File: src/rtl/thirty_two_bit_lookahead_adder.sv
// Registered 32-bit two-level carry-lookahead adder.
// Eight 4-bit lookahead blocks feed a second-level carry unit. The unit
// computes every block carry-in directly from cin and the group (G, P)
// pairs, so no carry ripples across a 4-bit block boundary.
// S and cout come straight from flops.

// 4-bit lookahead block: internal carries plus group generate/propagate.
module cla_block4 (
  input  logic [3:0] g,
  input  logic [3:0] p,
  input  logic       c_in,
  output logic [3:0] c,
  output logic       group_g,
  output logic       group_p
);

  // Flattened in-block carries: each one is a single sum of products.
  always_comb begin
    c[0] = c_in;
    c[1] = g[0] | (p[0] & c_in);
    c[2] = g[1] | (p[1] & g[0]) | (p[1] & p[0] & c_in);
    c[3] = g[2] | (p[2] & g[1]) | (p[2] & p[1] & g[0])
         | (p[2] & p[1] & p[0] & c_in);
  end

  // Group terms depend only on g/p, never on c_in. This keeps them off
  // the carry path into the second-level unit.
  always_comb begin
    group_p = p[3] & p[2] & p[1] & p[0];
    group_g = g[3] | (p[3] & g[2]) | (p[3] & p[2] & g[1])
            | (p[3] & p[2] & p[1] & g[0]);
  end

endmodule

// Second-level lookahead unit: block carry-ins from cin and group (G, P).
module cla_carry_unit (
  input  logic [7:0] grp_g,
  input  logic [7:0] grp_p,
  input  logic       c_in,
  output logic [7:0] blk_c
);

  logic acc;
  logic term;

  // Each block carry is expanded as
  //   OR_j ( G[j] & P[j+1..k-1] ) | ( cin & P[0..k-1] ).
  // The loops build a flat sum of products, not a ripple chain.
  always_comb begin
    acc   = 1'b0;
    term  = 1'b0;
    blk_c = '0;
    blk_c[0] = c_in;
    for (int k = 1; k < 8; k++) begin
      acc = 1'b0;
      for (int j = 0; j < k; j++) begin
        term = grp_g[j];
        for (int m = j + 1; m < k; m++) begin
          term = term & grp_p[m];
        end
        acc = acc | term;
      end
      term = c_in;
      for (int m = 0; m < k; m++) begin
        term = term & grp_p[m];
      end
      blk_c[k] = acc | term;
    end
  end

endmodule

// Top level: bit g/p, eight lookahead blocks, carry unit, output register.
module thirty_two_bit_lookahead_adder (
  input  logic        clk,
  input  logic        rst_n,
  input  logic [31:0] A,
  input  logic [31:0] B,
  input  logic        cin,
  output logic [31:0] S,
  output logic        cout
);

  logic [31:0] g;
  logic [31:0] p;
  logic [31:0] c_bit;
  logic [7:0]  grp_g;
  logic [7:0]  grp_p;
  logic [7:0]  blk_c;
  logic [31:0] s_next;
  logic        cout_next;

  // Per-bit generate and propagate.
  always_comb begin
    g = A & B;
    p = A ^ B;
  end

  cla_carry_unit u_carry (
    .grp_g (grp_g),
    .grp_p (grp_p),
    .c_in  (cin),
    .blk_c (blk_c)
  );

  for (genvar b = 0; b < 8; b++) begin : gen_blk
    cla_block4 u_blk (
      .g       (g[4*b +: 4]),
      .p       (p[4*b +: 4]),
      .c_in    (blk_c[b]),
      .c       (c_bit[4*b +: 4]),
      .group_g (grp_g[b]),
      .group_p (grp_p[b])
    );
  end

  // Sum bits and the carry out of bit 31, taken from block 7's group
  // terms and its carry-in.
  always_comb begin
    s_next    = p ^ c_bit;
    cout_next = grp_g[7] | (grp_p[7] & blk_c[7]);
  end

  // Output register. Reset clears it asynchronously, which drops any
  // result still in flight.
  always_ff @(posedge clk or negedge rst_n) begin
    if (!rst_n) begin
      S    <= '0;
      cout <= 1'b0;
    end else begin
      S    <= s_next;
      cout <= cout_next;
    end
  end

endmodule

File: config.mk
export PLATFORM = asap7
export DESIGN_NAME = thirty_two_bit_lookahead_adder
export DESIGN_NICKNAME = d
export VERILOG_FILES = /design/src/rtl/thirty_two_bit_lookahead_adder.sv
export SDC_FILE = /design/constraint.sdc
export NUM_CORES = 1
export LEC_CHECK = 0
export BUFFER_PORTS_ARGS = -buffer_cell BUFx2_ASAP7_75t_R
export CORE_MARGIN = 1
export CORE_UTILIZATION = 50
export CORNER = WC
export CTS_BUF_LIST = BUFx2_ASAP7_75t_R BUFx4_ASAP7_75t_R BUFx8_ASAP7_75t_R
export CTS_CLUSTER_DIAMETER = 25
export DETAILED_ROUTE_END_ITERATION = 12
export GPL_TIMING_DRIVEN = 0
export PLACE_DENSITY_LB_ADDON = 0.2
export SLEW_MARGIN = 15
export SYNTH_ARGS = -nofsm -noshare
export SYNTH_HDL_FRONTEND = slang
export SYNTH_SLANG_ARGS = --single-unit
File: constraint.sdc
# times in ps, capacitances in fF
create_clock -name clk -period 710 [get_ports clk]
set_clock_uncertainty 20 [all_clocks]
set_input_delay 35.5 -clock clk [delete_from_list [all_inputs] [get_ports clk]]
set_output_delay 35.5 -clock clk [all_outputs]
set_load 2 [all_outputs]
==> run_results.csv, run 1 <==
group,metric,value,unit
clock_tree,clk_pin_slew,46,ps
floorplanning,ioPinCount,100,
pwr,p_leak,423,nW
clock_tree,post-cts-setup-buffer-count,0,
critical_path,required,739,ps
sta,whs,4.98,ps
yosys,syn-instance-count,219,
drt,dr_total_vias,2416,
clock_tree,htreeDepth,2,
placed_design,port_buffers,99,
yosys,yosys_warnings,1,
yosys,mappedNetlistArea,32.5,um^2
yosys,synthArstFlopShare,100,%
pwr,pwr-share-comb,47.9,%
clock_tree,cts_buffer_depth,2,
critical_path,cp-start-kind,"input pin",
sta,period_share,94.0,%
critical_path,path_buf_inv,6,
pwr,finalPower,0.000142,W
critical_path,critPathSlowestCell,"FAx1",
worst_hold_path,hold_start,"B[4]",
yosys,seq_area_frac_synth,38.4,%
clock_tree,cts-root-buf,"BUFx2",
yosys,yosys_register_bits,33,
sta,setup-tns-final,0,ps
sta,setup_viol_count_final,0,
drt,m4_length,67,um
drt,wl,609,um
clock_tree,cts_tree,"done",
yosys,synth_area_leaders,"DFFASRHQNx1 (38%), XOR2x2 (16%), FAx1 (12%)",
global_routing,grt_start_max_net_pins,29,
critical_path,slowest_delay,72,ps
pwr,power_density,2980,nW/um^2
floorplanning,die-width,10.1,um
drt,viasPerCell,5.10,
pwr,p_seq_share,37.0,%
sta,slew_headroom,41.4,%
sta,min_period,667,ps
sta,tightest_slew,188,ps
global_routing,overflow,0,
clock_tree,numCtsBuffers,5,
clock_tree,ctsResizeCount,0,
sta,max_freq,1500,MHz
drt,drt_iter0_drc,30,
yosys,synth.top_cell.area_share,38.4,%
finish,area_growth,46.4,%
critical_path,crit_top_cell,"BUFx2",
drt,wl_m2,158,um
pwr,internal_power,0.0000946,W
placed_design,dp_hpwl,502,um
yosys,avgSynthCellArea,0.149,um^2
drt,wl_per_cell,1.28,um
drt,drt-pass1-iter-count,2,
clock_tree,clkSinkCount,33,
drt,m3_length,313,um
yosys,synth.most_common_cell,"INVx1",
critical_path,critPathTopFamily,"adder cells",
floorplanning,fp.dieH,10.1,um
run,cap_violations,0,
drt,drc,0,
yosys,yosys_most_used_dff,"DFFASRHQNx1",
critical_path,crit_path_end_kind,"flop",
worst_hold_path,hold_end,"S[4]",
drt,antenna_left,0,
global_routing,grt_pass1_vias,2624,
finish,n_antenna_cell,0,
status,outcome,"finished, final reports clean",
pwr,clkPwrFrac,15.1,%
floorplanning,dieArea,101,um^2
critical_path,arrival,696,ps
floorplanning,row_count,29,
pwr,irDropWorstVdd,0.849,mV
critical_path,critical_path_class,"input pin to flop",
placed_design,placed_area,42.9,um^2
placed_design,routabilityCongestion,0.544,
pwr,p_sw_share,33.0,%
clock_tree,cts_hold_buffers,54,
yosys,synth_cell_types,24,
worst_hold_path,hold_path_class,"input pin to flop",
yosys,synth_common_cells,"INVx1 (63), DFFASRHQNx1 (33), XOR2x2 (32)",
sta,drv_slew,0,
finish,layout-drive-gt1-share,59.1,%
floorplanning,start_util,52.0,%
global_routing,grt_pass1_wl,1030,um
sta,grt_setup_unrepaired,"false",
pwr,p_switching,0.0000468,W
global_routing,grt.total_usage,7.92,%
worst_hold_path,holdPathStages,4,
yosys,yosys.area.top_type,"DFFASRHQNx1",
critical_path,path_cells,"BUFx2 > BUFx2 > FAx1 > INVx3 > MAJx2 > MAJx2 > MAJx2 > AO21x1 > BUFx6f > AO222x2 > AO21x1 > BUFx2 > AO21x1 > FAx1 > FAx1 > BUFx2",
finish,final_util,76.1,%
floorplanning,core_area,62.6,um^2
finish,nets,501,
finish,fin_area,47.6,um^2
sta,hold_viol_final,0,
critical_path,crit_fanout,3,
## how the worst max path moves through the flow
stage / from / end / depth (start not counted) / slack (ps)
floorplan: B[0] / S[26] / 14 / 47
global placement: B[0] / S[26] / 15 / -3
detailed placement: B[0] / S[26] / 15 / -12
CTS: cin / S[25] / 16 / 43
global route: cin / S[25] / 16 / 18
finish: cin / S[25] / 16 / 43
## state kept, by name (all words and copies together), names as in the netlist
signal,flops
cout,1
S,32
## power by group through the flow
stage,Sequential (W),Clock [W],Combinational (W)
5_1_grt,0.0000529,0.0000233,0.0000719
4_1_cts,0.0000525,0.0000221,0.0000681
3_3_place_gp,0.0000535,0,0.0000585
3_5_place_dp,0.0000537,0,0.0000592
2_1_floorplan,0.0000534,0,0.0000380
6_report,0.0000524,0.0000214,0.0000680
## logic make-up after synthesis
group | after synthesis | synth area share [%]
buf+inv | 66 | 9.36
xor+xnor | 41 | 20.3
compound gates | 18 | 6.27
fa+ha+maj | 38 | 19.6
other cells | 1 | 0.134
simple gates | 22 | 5.96
flops | 33 | 38.4
## per-layer routing
| layer | up-vias | share of wire [%] | GRT usage [%] |
|---|---|---|---|
| M1 | 973 | - | - |
| M2 | 1233 | 26 | 12.3 |
| M3 | 146 | 51 | 17.4 |
| M4 | 62 | 11 | 3.73 |
| M5 | 2 | 11 | 5.37 |
| M6 | 0 | 0 | 0 |
| M7 | - | 0 | 0 |
## area by class of cell
cell class / count / area, um^2
Buffer: 2 / 0.219
Clock inverter: 3 / 0.204
Clock buffer: 5 / 0.365
Tie cell: 33 / 1.44
Sequential cell: 33 / 12.5
Inverter: 64 / 2.83
Tap cell: 58 / 1.69
Multi-Input combinational cell: 119 / 16.9
Timing Repair Buffer: 157 / 11.4
Fill cell: 325 / 14.9
## cells in the final DEF (no fill, tap or decap)
cell type / instances
AND2x2: 10
AND3x1: 6
AND4x1: 1
AO21x1: 6
AO21x2: 1
AO221x1: 3
AO222x2: 1
AO32x1: 3
AOI21x1: 1
BUFx2: 163
BUFx6f: 1
DFFASRHQNx1: 33
FAx1: 19
INVx1: 63
INVx2: 2
INVx3: 1
INVx4: 1
MAJx2: 19
NOR2x1: 1
OA211x2: 2
OA21x2: 1
OR2x2: 4
TIEHIx1: 33
XNOR2x1: 1
XNOR2x2: 8
XOR2x2: 32
## stage by stage
stage	instances	setup WS, ps
after CTS	470	43.1
after global placement	408	-3.25
after global routing	474	18.3
after floorplan	251	46.7
after detailed placement	408	-11.7
final	474	42.7
## tightest hold or removal path, delay by kind of cell
kind / cells / cell delay, ps
buffers and inverters: 3 / 67
adder cells (fa/ha/maj): 1 / 27
Note: power is estimated with default switching activity, not from simulation.
==> run 2, diff against run 1 <==
==> constraint.sdc (replaced) <==
# times in ps, capacitances in fF
create_clock -name clk -period 710 [get_ports clk]
set_clock_uncertainty 20 [all_clocks]
set_input_delay 142 -clock clk [delete_from_list [all_inputs] [get_ports clk]]
set_output_delay 142 -clock clk [all_outputs]
set_load 2 [all_outputs]
==> run_results.csv, run 2 (synthesis gave the netlist of run 1 again) <==
group,metric,value,unit
status,outcome,"finished, final reports clean",
pwr,internal_power,0.0000944,W
pwr,p_seq_share,37.7,%
global_routing,overflow,0,
placed_design,dp_hpwl,501,um
sta,whs,79.7,ps
global_routing,grt_start_max_net_pins,34,
drt,viasPerCell,5.22,
sta,grt_setup_unrepaired,"false",
global_routing,grtUsagem3,15.2,%
pwr,clkPwrFrac,19.7,%
pwr,power_density,3160,nW/um^2
critical_path,cp-start-kind,"input pin",
sta,min_period,698,ps
finish,regMostFlops,"S",
global_routing,use_m2,11.8,%
drt,dr_total_vias,2186,
pwr,p_sw_share,31.7,%
clock_tree,clkSinkCount,33,
floorplanning,core_area,62.6,um^2
pwr,pwr-share-comb,42.6,%
finish,area_growth,34.8,%
drt,drc,0,
finish,most-common-layout-cells,"BUFx2 (108), INVx1 (63), DFFASRHQNx1 (33), TIEHIx1 (33), XOR2x2 (32)",
global_routing,busiest_layer,"M3",
critical_path,crit_path_start,"cin",
finish,layout-drive-gt1-share,53.2,%
sta,setup_viol_count_final,0,
floorplanning,dieArea,101,um^2
clock_tree,clk_pin_slew,48,ps
sta,setup-tns-final,0,ps
finish,largest_register_ffs,32,
critical_path,required,736,ps
critical_path,crit_path_end_kind,"flop",
floorplanning,die-width,10.1,um
sta,hold_viol_final,0,
pwr,irDropWorstVdd,0.952,mV
clock_tree,cts_buffer_depth,2,
clock_tree,numCtsBuffers,5,
critical_path,critical_path_class,"input pin to flop",
floorplanning,start_util,52.0,%
clock_tree,cts_hold_buffers,0,
drt,wl,568,um
finish,fin_cells,419,
global_routing,grt.total_usage,7.44,%
placed_design,routabilityCongestion,0.541,
clock_tree,htreeDepth,2,
drt,drt_iter0_drc,41,
finish,nets,446,
floorplanning,fp.dieH,10.1,um
critical_path,arrival,724,ps
drt,wl_per_cell,1.36,um
sta,drv_slew,0,
global_routing,grt_pass1_wl,944,um
critical_path,crit_fanout,3,
sta,period_share,98.3,%
finish,largestRegisters,"S (32), cout (1)",
pwr,p_leak,377,nW
placed_design,port_buffers,99,
sta,max_freq,1430,MHz
placed_design,preCtsSetupSlack,-108,ps
placed_design,dp.cells,408,
sta,tightest_slew,222,ps
clock_tree,cts_tree,"done",
sta,slew_headroom,30.7,%
run,cap_violations,0,
clock_tree,cts-root-buf,"BUFx2",
drt,drt-pass1-iter-count,4,
pwr,p_switching,0.0000440,W
finish,layout_commonest_cell,"BUFx2",
global_routing,grt.m4_usage,3.85,%
sta,setup_ws,11.8,ps
finish,fillers,365,
worst_hold_path,hold_path_class,"input pin to async pin",
floorplanning,row_count,29,
finish,n_antenna_cell,0,
floorplanning,ioPinCount,100,
global_routing,grt_pass1_vias,2382,
drt,antenna_left,0,
critical_path,crit_end,"S[26]",
[run 2: cell count changes in the layout (fill, tap and decap cells not counted)]
cell,before,now
BUFx2,163,108
BUFx8,0,2
AO21x1,6,5
AO21x2,1,2
INVx2,2,1
INVx4,1,0
[run 2: stage by stage]
step                cell area [um^2]  utilization, %  total power, W
floorplan                       34.0               -       0.0000914
global placement                42.9            68.5        0.000112
detailed placement              42.9            68.5        0.000113
CTS                             43.8            69.9        0.000140
global route                    43.9            70.1        0.000145
finish                          43.9            70.1        0.000139
[run 2: repair_timing]
item                       4_1_cts  5_1_grt
setup buffers                    3        1
gates resized for setup          0        1
setup endpoints to repair        2        1
pin swaps                        8        4
[run 2: worst max-delay path: stages]
cell and delay (ps):
BUFx2 27, FAx1 48, INVx3 19, MAJx2 41, MAJx2 41, MAJx2 44, AO21x1 37, BUFx6f 29
AO222x2 65, AO21x2 42, AO21x1 38, FAx1 51, FAx1 42, XOR2x2 57
[run 2: area by class of cell]
cell class              instances  area [um^2]  share of cell area, %
flip-flops and latches         33         12.5                   28.5
well taps                      58         1.69                   3.86
multi-input cells             119         17.0                   38.7
plain buffers                   1        0.146                  0.332
clock buffers                   7        0.714                   1.63
tie cells                      33         1.44                   3.29
repair buffers                103         7.51                   17.1
clock inverters                 1       0.0583                  0.133
inverters                      64         2.83                   6.45
[run 2: per-layer routing]
layer / wire, um / vias to the layer above / share of wire (%)
M7: 0 / - / 0
M6: 0 / 0 / 0
M5: 77 / 0 / 14
M4: 64 / 63 / 11
M3: 271 / 137 / 48
M2: 155 / 1125 / 27
M1: - / 861 / -
[run 2: how the worst min path moves through the flow]
| stage | endpoint | cells past startpoint |
|---|---|---|
| 5_1_grt | cout | 2 |
| 2_1_floorplan | S[0] | 0 |
| 4_1_cts | cout | 2 |
| 6_report | S[6] | 1 |
| 3_5_place_dp | cout | 2 |
| 3_3_place_gp | cout | 2 |
[run 2: power groups by stage]
stage | combinational [W] | sequential, W | clock (W)
2_1_floorplan | 0.0000380 | 0.0000534 | 0
3_3_place_gp | 0.0000585 | 0.0000535 | 0
3_5_place_dp | 0.0000593 | 0.0000536 | 0
4_1_cts | 0.0000596 | 0.0000524 | 0.0000281
5_1_grt | 0.0000625 | 0.0000528 | 0.0000292
6_report | 0.0000591 | 0.0000524 | 0.0000273
